--- src/rtl/dmac_engine.sv ---
// DMAC copy engine: pops {src, dst, size} descriptors and copies words memory-to-memory, one read then one write each.
// Optional DMAC_ENGINE_XFER_CNT_EN adds a saturating 16-bit count of completed writes on xfer_cnt.
module dmac_engine #(
    parameter int DATA_W = 32,
    parameter int ADDR_W = 8
) (
    input  logic              clk,
    input  logic              reset,
    input  logic              op_start,
    input  logic              fifo_empty,
    input  logic              fifo_rd_ack,
    input  logic              fifo_rd_err,
    input  logic [ADDR_W-1:0] fifo_sourceaddr,
    input  logic [ADDR_W-1:0] fifo_desaddr,
    input  logic [ADDR_W-1:0] fifo_datasize,
    output logic              fifo_rd_en,
    output logic              m_req,
    input  logic              m_grant,
    output logic [ADDR_W-1:0] m_addr,
    output logic              m_wr,
    output logic [DATA_W-1:0] m_dout,
    input  logic [DATA_W-1:0] m_din,
    output logic              busy,
    output logic              desc_done,
`ifdef DMAC_ENGINE_XFER_CNT_EN
    output logic              op_done,
    output logic [15:0]       xfer_cnt
`else
    output logic              op_done
`endif
);

    localparam logic [2:0] IDLE      = 3'd0;
    localparam logic [2:0] POP       = 3'd1;
    localparam logic [2:0] WAIT_DESC = 3'd2;
    localparam logic [2:0] REQ       = 3'd3;
    localparam logic [2:0] RD        = 3'd4;
    localparam logic [2:0] RD_WAIT   = 3'd5;
    localparam logic [2:0] WR        = 3'd6;
    localparam logic [2:0] NEXT      = 3'd7;

    localparam logic [ADDR_W-1:0] ONE = {{(ADDR_W-1){1'b0}}, 1'b1};

    logic [2:0]        state;
    logic [2:0]        state_nxt;
    logic [ADDR_W-1:0] src;
    logic [ADDR_W-1:0] dst;
    logic [ADDR_W-1:0] remain;
    logic [DATA_W-1:0] data;
    logic              more;
    logic              wr_done;

    assign more    = op_start && !fifo_empty;
    assign wr_done = (state == WR) && m_grant;

    always_comb begin
        state_nxt = state;
        case (state)
            IDLE:      if (more) state_nxt = POP;
            POP:       state_nxt = WAIT_DESC;
            WAIT_DESC: begin
                if (fifo_rd_ack)
                    state_nxt = (fifo_datasize == '0) ? NEXT : REQ;
                else if (fifo_rd_err)
                    state_nxt = IDLE;
            end
            REQ:       if (m_grant) state_nxt = RD;
            RD:        if (m_grant) state_nxt = RD_WAIT;
            RD_WAIT:   state_nxt = WR;
            WR:        if (m_grant) state_nxt = (remain == ONE) ? NEXT : RD;
            NEXT:      state_nxt = more ? POP : IDLE;
            default:   state_nxt = IDLE;
        endcase
    end

    always_ff @(posedge clk or posedge reset) begin
        if (reset) begin
            state  <= IDLE;
            src    <= '0;
            dst    <= '0;
            remain <= '0;
            data   <= '0;
        end else begin
            state <= state_nxt;
            if (state == WAIT_DESC && fifo_rd_ack) begin
                src    <= fifo_sourceaddr;
                dst    <= fifo_desaddr;
                remain <= fifo_datasize;
            end
            if (state == RD_WAIT)
                data <= m_din;
            // Address increments wrap naturally at 2^ADDR_W.
            if (wr_done) begin
                src    <= src + ONE;
                dst    <= dst + ONE;
                remain <= remain - ONE;
            end
        end
    end

    // Outputs decode straight from state so an async reset clears them in the same cycle.
    assign fifo_rd_en = (state == POP);
    assign m_req      = (state == REQ) || (state == RD) || (state == RD_WAIT) || (state == WR);
    assign m_wr       = (state == WR);
    assign m_addr     = (state == RD) ? src : ((state == WR) ? dst : '0);
    assign m_dout     = data;
    assign busy       = (state != IDLE);
    assign desc_done  = (state == NEXT);
    assign op_done    = (state == NEXT) && !more;

`ifdef DMAC_ENGINE_XFER_CNT_EN
    always_ff @(posedge clk or posedge reset) begin
        if (reset)
            xfer_cnt <= '0;
        else if (wr_done && xfer_cnt != 16'hFFFF)
            xfer_cnt <= xfer_cnt + 16'd1;
    end
`endif

endmodule

--- config.mk ---
export PLATFORM = ihp-sg13g2
export DESIGN_NAME = dmac_engine
export DESIGN_NICKNAME = d
export VERILOG_FILES = /design/src/rtl/dmac_engine.sv
export SDC_FILE = /design/constraint.sdc
export NUM_CORES = 1
export LEC_CHECK = 0
export CORE_UTILIZATION = 45
export CTS_CLUSTER_DIAMETER = 120
export CTS_CLUSTER_SIZE = 6
export DETAILED_ROUTE_END_ITERATION = 16
export DONT_BUFFER_PORTS = 1
export PLACE_DENSITY = 0.62
export SETUP_SLACK_MARGIN = 0.02
export SYNTH_ARGS = -nofsm -noshare
export SYNTH_HDL_FRONTEND = slang
export SYNTH_SLANG_ARGS = --single-unit
export TNS_END_PERCENT = 50
--- constraint.sdc ---
create_clock -name clk -period 2 [get_ports clk]
set_input_delay 0.1 -clock clk [delete_from_list [all_inputs] [get_ports clk]]
set_output_delay 0.1 -clock clk [all_outputs]
set_load 0.005 [all_outputs]
# After elaboration in Yosys (flattened, before gate mapping)
# Index checks and enable logic that the tools add are counted.
word_totals:
  register_bits: 59
  latch_bits: 0
  mem_bits_rw: 0
  mem_bits_ro: 0
  input_bits: 63
  out_inout_bits: 46
  wordCells: 53
  n_memories: 0
classes:
  n_addsub: 3
  mul: 0
  div: 0
  magnitude_cmp: 0
  eq_ne: 13
  shift: 0
  n_mux: 18
  bitwise: 0
  n_reduce_logical: 14
op_table:
  columns: ["op", "count"]
  rows:
  - ["2-to-1 mux 8 bit", 8]
  - ["case mux 3 bit (8 select lines)", 1]
  - ["2-to-1 mux 3 bit", 7]
  - ["adder 8 x 1 -> 8 bit, second input constant", 2]
  - ["equality test 3 bit, second input constant", 4]
  - ["equality test 8 x 1 -> 1 bit, second input constant", 1]
  - ["logical NOT 8 bit", 1]
  - ["inequality test 2 bit, second input constant", 4]
  - ["subtractor 8 x 1 -> 8 bit, second input constant", 1]
  - ["equality test 3 x 2 -> 1 bit, second input constant", 2]
  - ["AND reduction 5 bit", 1]
  - ["logical AND 1 bit", 4]
  - ["equality test 3 x 1 -> 1 bit, second input constant", 1]
  - ["logical NOT 3 bit", 1]
  - ["logical OR 1 bit", 3]
  - ["inequality test 3 bit, second input constant", 1]
  - ["nonzero test 3 bit", 1]
  - ["logical NOT 1 bit", 2]
  - ["2-to-1 mux 2 bit", 1]
  - ["nonzero test 2 bit", 1]
  - ["2-to-1 mux 1 bit", 1]

# Longest topological paths before layout
# Gate-level depths: netlist (run 1).
logic_depth:
  depth_word: 4
  mapped_depth: 7
  depth_no_buf: 4

# Worst setup path before layout (run 1)
# Ideal clock, no wire load.
synth_path:
  path_kind: "reg2reg"
  from: "register state[0]"
  to: "register remain[2]"
  setup_ps: 138
  arrival_time_ps: 882
  required_time_ps: 1862
  path_slack_ps: 980
  stages_incl_launch_ff: 7
  n_path_buf: 2
  period_less_slack_ps: 1020
  path_cell_list: "dfrbpq_1 -> nand3b_1 -> buf_4 -> nor2_2 -> buf_8 -> mux2_1 -> a221oi_1"
synth_between:
  elab_chain_len: 3
  word_cells_on_any_way: 6
  cone_classes: "eq/ne (2); mux (1); reduce/logical (3)"
synth_lines:
  columns: ["element", "line", "rtl"]
  rows:
  - ["from (decl)", "44", "logic [2:0] state;"]
  - ["from (signal assigned)", "84", "state <= state_nxt;"]
  - ["equality test 3 bit / equality test 3 x 2 -> 1 bit (equally long branches)", "54, 85", null]
  - ["logical AND 1 bit (on tied branches)", "54, 85", null]
  - ["2-to-1 mux 8 bit / nonzero test 2 bit (equally long branches)", null, null]
  - ["to (signal assigned)", "88", "remain <= fifo_datasize;"]
  - ["to (signal assigned)", "96", "remain <= remain - ONE;"]
  - ["to (decl)", "48", "logic [ADDR_W-1:0] remain;"]
# Several ways; a longest one is shown, not always the timed one.
# A chain may end at the register's enable or synchronous reset.

# Worst setup path in the final report (run 1)
layout_path:
  from: "register state[1]"
  to: "register src[1]"
layout_between:
  elab_chain_len: 3
  word_cells_on_any_way: 6
  cone_classes: "eq/ne (2); mux (1); reduce/logical (3)"
layout_lines:
  columns: ["element", "line", "rtl"]
  rows:
  - ["equality test 3 bit / equality test 3 x 2 -> 1 bit (equally long branches)", "54, 85", null]
  - ["logical AND 1 bit (on tied branches)", "54, 85", null]
  - ["2-to-1 mux 8 bit / nonzero test 2 bit (equally long branches)", null, null]
  - ["to (signal assigned)", "86", "src <= fifo_sourceaddr;"]
  - ["to (signal assigned)", "94", "src <= src + ONE;"]
  - ["to (decl)", "46", "logic [ADDR_W-1:0] src;"]
# Several ways; a longest one is shown, not always the timed one.

==> impl_metrics.yaml, run 1 <==
routing:
  wl_metal4_um: 93
  ant_nets: 0
  drtIter0Drc: 156
  dr_wl_metal3_um: 5716
  drcViolationCount: 0
  post_drt_wl_per_cell_um: 30.29
  vias_per_cell: 6.193
  vias: 2477
  firstDrtPassIters: 6
  metal2_length_um: 6307
  wl_um: 12120
critical_path:
  slowest_stage: "dfrbpq_1"
  crit_path_frequent_cell: "buf_1"
  cp_max_fo: 8
  worstPathRequired_ps: 2210
  end_kind: "flip-flop"
  slowest_delay_ps: 230
  worstSetupPathType: "flip-flop to flip-flop"
  arrival_ps: 1610
  worst-path-buf-inv: 3
  cp-start-kind: "flip-flop"
  crit_family: "buffers and inverters"
  worstPathCellList: "buf_1, nand2_1, nor2_1, buf_1, buf_1, mux2_1, o21ai_1"
cells_and_area:
  areaGrowthSynthToFinish_pct: 23.73
  finalNetCount: 460
  antenna_cells: 0
  drive_gt1_share_pct: 5.000
  fillers: 622
timing:
  rsz0062_at_grt: "false"
  final.period_utilization_pct: 70.13
  finClkSkew_ps: 2.582
  period_minus_slack_ps: 1403
  hold_viol: 0
  slew_viol_final: 0
  fmax_mhz: 713.0
  relSlewSlack_pct: 89.34
  holdWs_ps: 37.44
  worst_pin_slew_ps: 267.2
  tns_ps: 0
  setup_violations: 0
  drv_fanout: 1
logic_synthesis:
  synth_seq_cells: 59
  synth_common_cells: "dfrbpq_1 (59), mux2_1 (49), inv_1 (28)"
  ys.flop_type: "dfrbpq_1"
  synth_nets: 368
  synth_top_area_cell: "dfrbpq_1"
  yosysWarnings: 1
  ys_types: 30
  yosysSeqAreaShare_pct: 51.01
  synth_area_um2: 5666
  synth_top_area_share_pct: 51.01
  synth_most_common_cell: "dfrbpq_1"
  synthCells: 305
  avgSynthCellArea_um2: 18.58
  synth_area_leaders: "dfrbpq_1 (51%), mux2_1 (16%), a221oi_1 (2.8%), inv_1 (2.7%), nor2_1 (2.4%)"
floorplan:
  nWellTaps: 0
  die_h_um: 147.2
  row_count: 29
  die_width_um: 147.2
  core_area_um2: 12260
  initial_core_util_pct: 46.22
  dieArea_um2: 21670
  io_pins: 109
grt:
  grt_pass1_vias: 2662
  grtUsagemetal4_pct: 0
  grt_util_metal3_pct: 12.76
  grt_use_total_pct: 8.011
  overflow: 0
  grt_pass1_wl_um: 19130
  busiest_layer: "Metal2"
  grt_antenna_before_repair: 0
  grt_start_max_net_pins: 17
  grtUsagemetal2_pct: 20.14
clock_tree:
  numClockSinks: 59
  cts_tree: "built"
  cts_setup_buffers: 0
  cts-root-buf: "buf_4"
  cts.htree.levels: 4
  clk_path_buf_depth: 2
  numCtsBuffers: 17
  insertion_delay_ps: 330
  path_clk_slew_ps: 30
placed_design:
  numPortBuffers: 0
  gp_congestion: 0.4976
  dp_hpwl_um: 8797
power:
  peakVddDrop_mv: 4.474
  switching_share_pct: 24.35
  p_int_w: 0.003600
  leakage_nw: 386.4
  powerDensity_nw_per_um2: 678.8
  sequentialPowerShare_pct: 57.0
  p_sw_w: 0.001159
  power_frac_comb_pct: 23.0
  clkPwrFrac_pct: 19.9
job:
  maxCapViolCount: 0
outcome:
  status: "complete, but fails checks"
  failed_checks: "fanout limit"
worst_hold_path:
  hold_path_class: "primary input to flip-flop"
per-stage QoR:
step / setup slack [ps] / util [%] / total power, W / instances / area, um2
floorplan: 657.3 / - / 0.003481 / 305 / 5666
global route: 422.2 / 57.19 / 0.005036 / 400 / 7011
global placement: 685.6 / 46.17 / 0.003720 / 321 / 5661
CTS: 611.3 / 57.19 / 0.004775 / 400 / 7011
detailed placement: 622.6 / 46.17 / 0.003741 / 321 / 5661
finish: 597.4 / 57.19 / 0.004759 / 400 / 7011
state kept, by name (all words and copies together) (netlist names):
signal,flops
m_dout,32
src,8
remain,8
dst,8
state,3
layout by cell type, fill, tap and decap left out, drive strengths merged:
master       instances
nor4                 5
mux2                49
dfrbpq              59
or4                  3
or3                  4
nand2               16
a21o                 3
nand2b              14
o21ai               11
dlygate4sd3         57
buf                 50
nand3b               2
nor2                20
nor2b                3
a22oi               11
nand3                5
a221oi              11
nand4                3
nor3                14
inv                 33
a21oi               10
xor2                 1
and4                 2
and2                10
or2                  4
logic make-up after synthesis:
family / Yosys count / synth area share, %
and+or+nand+nor: 105 / 17.07
xor gates and xnor gates: 1 / 0.2562
DFF: 59 / 51.01
AOI/OAI and AO/OA: 46 / 8.959
muxes: 49 / 15.69
buffers and inverters: 45 / 7.013
repair_timing:
| item | in CTS | in global routing |
|---|---|---|
| endpoints found under the hold margin | 57 | 0 |
| resized for setup | 0 | 0 |
| endpoints found under the setup margin | 0 | 0 |
| hold buffers | 57 | 0 |
power by group through the flow:
stage / Clock, W / Sequential [W] / Combinational [W]
after floorplan: 0 / 0.00260 / 0.000877
after global placement: 0 / 0.00272 / 0.00100
after detailed placement: 0 / 0.00273 / 0.00101
after CTS: 0.000964 / 0.00271 / 0.00110
after global routing: 0.00103 / 0.00278 / 0.00123
final: 0.000949 / 0.00271 / 0.00110
layout make-up:
cell class / instances / area (um2) / area share (%)
clock buffers: 17 / 391.9 / 5.590
clock inverters: 5 / 27.22 / 0.3882
inverters: 28 / 152.4 / 2.174
multi-input cells: 201 / 2379 / 33.93
flip-flops and latches: 59 / 2890 / 41.23
repair buffers: 90 / 1170 / 16.69
layer usage:
layer	up-vias	part of all wire [%]
Metal5	-	0
Metal4	0	0.77
Metal3	29	47
Metal2	1139	52
Metal1	1309	-
path summary, 6_finish.rpt:
check | startpoint | endpoint | slack [ps] | cells after the start
max | state[1] | src[1] | 600 | 7
min | fifo_rd_ack | remain[5] | 40 | 3
max reg2reg | state[1] | src[1] | 600 | 7
min reg2reg | src[3] | src[3] | 310 | 2
max in group asynchronous | reset | dst[0] | 1480 | 3
min in group asynchronous | reset | src[7] | 150 | 2
worst min-delay path: stages:
cell	delay, ps
nand2_1	60
nor3_1	70
a221oi_1	60
(Power assumes the default switching activity.)
==> run 2, diff against run 1 <==
==> constraint.sdc (replaced) <==
create_clock -name clk -period 1.3 [get_ports clk]
set_input_delay 0.065 -clock clk [delete_from_list [all_inputs] [get_ports clk]]
set_output_delay 0.065 -clock clk [all_outputs]
set_load 0.005 [all_outputs]
==> run 2 against run 1 <==
The flow still finishes with violations (fanout limit). Total power rose by 55%. Combinational power rose by 58%. Core utilization rose by 0.95 points. Sequential share of layout area fell by 0.67 points. First-iteration DRC count rose by 21%. Via count rose by 2.7%. Hold slack got worse by 11 ps. Critical path depth fell by 3. Clock skew fell by 0.54 ps. Die area did not move.
==> impl_metrics.yaml, run 2 (synthesized netlist as in run 1, its figures left out) <==
timing:
  tns_ps: 0
  relSlewSlack_pct: 88.90
  final.period_utilization_pct: 90.58
  rsz0062_at_grt: "false"
  fmax_mhz: 849.2
  drv_fanout: 1
  period_minus_slack_ps: 1178
  hold_viol: 0
  setup_violations: 0
  worst_pin_slew_ps: 278.2
  finClkSkew_ps: 2.039
  slew_viol_final: 0
floorplan:
  core_area_um2: 12260
  nWellTaps: 0
  die_width_um: 147.2
  io_pins: 109
  dieArea_um2: 21670
  initial_core_util_pct: 46.22
  row_count: 29
  die_h_um: 147.2
clock_tree:
  clk_path_buf_depth: 2
  numCtsBuffers: 17
  numClockSinks: 59
  cts_tree: "built"
  cts.htree.levels: 4
  cts-root-buf: "buf_4"
  path_clk_slew_ps: 30
  insertion_delay_ps: 330
cells_and_area:
  finalNetCount: 466
  areaGrowthSynthToFinish_pct: 25.78
  drive_gt1_share_pct: 8.374
  largest_reg_flops: 32
  mostFrequentLayoutCells: "dfrbpq_1 (59), dlygate4sd3_1 (59), mux2_1 (49)"
  stdcell_area_um2: 7127
  antenna_cells: 0
routing:
  vias: 2543
  drcViolationCount: 0
  ant_nets: 0
  wl_metal4_um: 91
  post_drt_wl_per_cell_um: 30.68
  top_layer: "Metal4"
  drtIter0Drc: 188
  dr_wl_metal3_um: 5906
  metal2_length_um: 6459
  firstDrtPassIters: 4
  wl_um: 12460
  vias_per_cell: 6.264
placed_design:
  numPortBuffers: 0
  gp_congestion: 0.5096
  dp_hpwl_um: 9015
  dpl_cell_area_um2: 5710
critical_path:
  cp-start-kind: "flip-flop"
  worst-path-buf-inv: 2
  rrSetupSlack_ps: 130
  crit_path_frequent_cell: "buf_1"
  worstPathRequired_ps: 1240
  worstPathCellList: "buf_1, nand2b_2, buf_1, a21oi_1"
  r2r_end: "src[7]"
  startpoint: "state[2]"
  cp_max_fo: 8
  rr_startpoint: "state[0]"
  end_kind: "output pin"
  arrival_ps: 1110
  slowest_delay_ps: 210
  crit_end: "m_addr[7]"
  r2r_cells: 6
  slowest_stage: "dfrbpq_1"
  cp.depth: 4
  crit_family: "buffers and inverters"
  worstSetupPathType: "flip-flop to output pin"
power:
  peakVddDrop_mv: 12.03
  p_total_w: 0.007396
  leakage_nw: 375.5
  powerDensity_nw_per_um2: 1038
grt:
  grt_start_max_net_pins: 17
  grt_antenna_before_repair: 0
  overflow: 0
  grt_pass1_wl_um: 19220
  grt_use_total_pct: 8.011
  grt_pass1_vias: 2699
worst_hold_path:
  hold_path_class: "primary input to flip-flop"
outcome:
  status: "complete, but fails checks"
  failed_checks: "fanout limit"
job:
  maxCapViolCount: 0
-- run 2: cell types whose count changed in the layout (fill, tap and decap cells not counted) --
cell and delta:
inv_2 +1, buf_1 -6, inv_1 -1, buf_8 +1, nand2_2 +2, buf_2 +8
nand2_1 -2, dlygate4sd3_1 +2, buf_4 +1, nor3_1 -1, nor3_2 +1
-- run 2: metal layers --
metal / GRT usage, % / vias to the layer above
Metal1: - / 1319
Metal2: 20.12 / 1198
Metal3: 12.77 / 26
Metal4: 0 / 0
Metal5: 0 / -
-- run 2: power by group --
part           switching [W]  internal (W)  total (W)
clock               0.000543      0.000937    0.00148
sequential          0.000502       0.00367    0.00417
combinational       0.000772      0.000969    0.00174
-- run 2: repair_timing --
action,CTS,global route
gates resized for setup,0,6
hold endpoints to repair,60,0
hold buffers,59,0
setup buffers,0,1
setup endpoints to repair,0,24
-- run 2: layout make-up --
class	count	area, um2
Multi-Input combinational cell	201	2393
Fill cell	643	5133
Clock inverter	5	27.22
Timing Repair Buffer	96	1270
Clock buffer	17	391.9
Sequential cell	59	2890
Inverter	28	154.2
-- run 2: worst min path at each step --
stage / depth (start not counted) / endpoint / start
2_1_floorplan: 2 / remain[2] / fifo_datasize[2]
3_3_place_gp: 2 / remain[2] / fifo_datasize[2]
3_5_place_dp: 2 / remain[2] / fifo_datasize[2]
4_1_cts: 4 / state[0] / m_grant
5_1_grt: 4 / state[0] / m_grant
6_report: 4 / state[0] / m_grant
-- run 2: tightest hold or removal path: stages --
cell and delay (ps):
nor2b_1 80, a21oi_1 40, and2_1 70, a21o_1 70
-- run 2: through the flow --
step / hold slack (ps) / instances / util [%] / worst slack, ps
2_1_floorplan: 174.0 / 305 / - / 280.1
3_3_place_gp: 183.0 / 324 / 46.57 / 89.85
3_5_place_dp: 183.9 / 324 / 46.57 / 79.63
4_1_cts: 19.65 / 405 / 57.85 / 69.70
5_1_grt: 13.68 / 406 / 58.13 / 17.50
6_report: 26.23 / 406 / 58.13 / 122.4
==> run 3, diff against run 2 <==
--- a/config.mk
+++ b/config.mk
@@ -5,6 +5,7 @@
 export SDC_FILE = /design/constraint.sdc
 export NUM_CORES = 1
 export LEC_CHECK = 0
+export CORE_MARGIN = 20
 export CORE_UTILIZATION = 45
 export CTS_CLUSTER_DIAMETER = 120
 export CTS_CLUSTER_SIZE = 6
==> run 3 against run 2 <==
The run still ends with fanout limit unresolved. Hold slack worse by 14 ps. Die area up 6.9%. Non-clock buffer count is 3 lower. Combinational power about the same. Total power grew 0.12%. Core utilization increased by 1.6 points. First-iteration DRC count is 30% lower. Setup slack lost 16 ps. Critical path type is now flip-flop to flip-flop. Highest routed layer unchanged.
==> impl_metrics.yaml, run 3 (synthesized netlist as in run 1, its figures left out) <==
outcome:
  status: "complete, but fails checks"
  failed_checks: "fanout limit"
worst_hold_path:
  hold_path_end: "remain[5]"
  hold_path_depth: 3
  worstHoldStart: "fifo_rd_ack"
  hold_path_class: "primary input to flip-flop"
cells_and_area:
  antenna_cells: 0
  areaGrowthSynthToFinish_pct: 24.85
  largest_reg_flops: 32
  mostFrequentLayoutCells: "dfrbpq_1 (59), dlygate4sd3_1 (58), mux2_1 (49)"
  finalNetCount: 463
  drive_gt1_share_pct: 7.444
  fillers: 555
  final_common_cell: "dfrbpq_1"
clock_tree:
  clk_path_buf_depth: 2
  insertion_delay_ps: 330
  path_clk_slew_ps: 30
  cts-root-buf: "buf_4"
  numCtsBuffers: 17
  cts_tree: "built"
  cts.htree.levels: 4
  numClockSinks: 59
floorplan:
  die_h_um: 152.2
  dieArea_um2: 23170
  initial_core_util_pct: 47.87
  core_area_um2: 11840
  row_count: 28
  io_pins: 109
  nWellTaps: 0
  die_width_um: 152.2
routing:
  wl_um: 13190
  vias: 2625
  drcViolationCount: 0
  vias_per_cell: 6.514
  dr_wl_metal3_um: 5679
  drtIter0Drc: 132
  metal2_length_um: 7151
  ant_nets: 0
  wl_metal4_um: 359
  firstDrtPassIters: 4
  post_drt_wl_per_cell_um: 32.73
grt:
  overflow: 0
  grt_antenna_before_repair: 0
  grt_start_max_net_pins: 17
  grt_use_total_pct: 7.855
  grt_pass1_wl_um: 20130
  grt_pass1_vias: 2745
job:
  maxCapViolCount: 0
timing:
  drv_fanout: 1
  hold_viol: 0
  worst_pin_slew_ps: 253.6
  finClkSkew_ps: 1.981
  setup_violations: 0
  tns_ps: 0
  period_minus_slack_ps: 1194
  holdWs_ps: 12.64
  rsz0062_at_grt: "false"
  fmax_mhz: 837.5
  relSlewSlack_pct: 89.89
  slew_viol_final: 0
  final.period_utilization_pct: 91.85
power:
  powerDensity_nw_per_um2: 1047
  clkPwrFrac_pct: 19.8
  peakVddDrop_mv: 14.93
  switching_share_pct: 24.84
  sequentialPowerShare_pct: 56.6
  leakage_nw: 362.0
  p_int_w: 0.005566
  power_frac_comb_pct: 23.6
  p_sw_w: 0.001839
critical_path:
  cp-start-kind: "flip-flop"
  end_kind: "flip-flop"
  rr_startpoint: "state[0]"
  rrSetupSlack_ps: 110
  r2r_cells: 5
  worstPathRequired_ps: 1490
  cp_max_fo: 7
  r2r_end: "remain[5]"
  arrival_ps: 1380
  worstSetupPathType: "flip-flop to flip-flop"
placed_design:
  numPortBuffers: 0
  dp_hpwl_um: 9269
  gp_congestion: 0.5825
run 3: changes by cell type in the layout (fill, tap and decap cells not counted):
| cell | delta |
|---|---|
| a21oi_2 | +1 |
| buf_2 | -2 |
| nor3_2 | -1 |
| dlygate4sd3_1 | -1 |
| buf_8 | -1 |
| nand2_2 | -2 |
| nand2_1 | +2 |
| buf_4 | +1 |
| nor3_1 | +1 |
| a21oi_1 | -1 |
run 3: power by group through the flow:
stage          clock (W)  sequential (W)  combinational, W
2_1_floorplan          0         0.00400           0.00135
3_3_place_gp           0         0.00419           0.00157
3_5_place_dp           0         0.00420           0.00158
4_1_cts          0.00148         0.00418           0.00172
5_1_grt          0.00155         0.00427           0.00192
6_report         0.00147         0.00419           0.00175
run 3: cell type report:
class	instances	area [um2]	area share, %
multi-input combinational	201	2384	33.70
clock buffer	17	391.9	5.540
clock inverter	5	27.22	0.3847
timing repair buffer	93	1227	17.34
inverter	28	154.2	2.180
sequential	59	2890	40.86
run 3: layer usage:
metal / GRT usage, % / share of wire, % / up-vias
Metal2: 20.49 / 54 / 1258
Metal3: 11.85 / 43 / 57
Metal1: - / - / 1310
Metal4: 0.1376 / 2.7 / 0
Metal5: 0 / 0 / -
run 3: through the flow:
stage | area [um2] | setup WS (ps) | std cells | power (W) | utilization, %
3_5_place_dp | 5694 | 107.7 | 323 | 0.005787 | 48.10
4_1_cts | 7062 | 31.28 | 403 | 0.007378 | 59.66
2_1_floorplan | 5668 | 280.1 | 305 | 0.005351 | -
6_report | 7074 | 106.0 | 403 | 0.007405 | 59.76
5_1_grt | 7074 | 21.43 | 403 | 0.007749 | 59.76
3_3_place_gp | 5694 | 176.3 | 323 | 0.005760 | 48.10
run 3: worst max-delay path: stages, from the launching register on:
cell	delay, ps
dfrbpq_1	220
nand3b_1	190
nor2_2	130
buf_1	190
mux2_1	200
a221oi_1	120
run 3: worst max-delay path by stage:
stage	to	cells past startpoint	startpoint	slack [ps]
6_report	remain[5]	5	state[0]	110
5_1_grt	m_addr[5]	4	state[2]	20
4_1_cts	m_addr[2]	5	state[1]	30
3_5_place_dp	remain[5]	5	state[0]	110
3_3_place_gp	remain[2]	5	state[0]	180
2_1_floorplan	remain[2]	6	state[0]	280
run 3: what timing repair did:
action | CTS | global route
setup buffers | 0 | 0
endpoints found under the hold margin | 58 | 0
hold buffers | 58 | 0
gates cloned | 0 | 0
gates resized for setup | 1 | 3
setup endpoints to repair | 4 | 6
pin swaps | 0 | 0
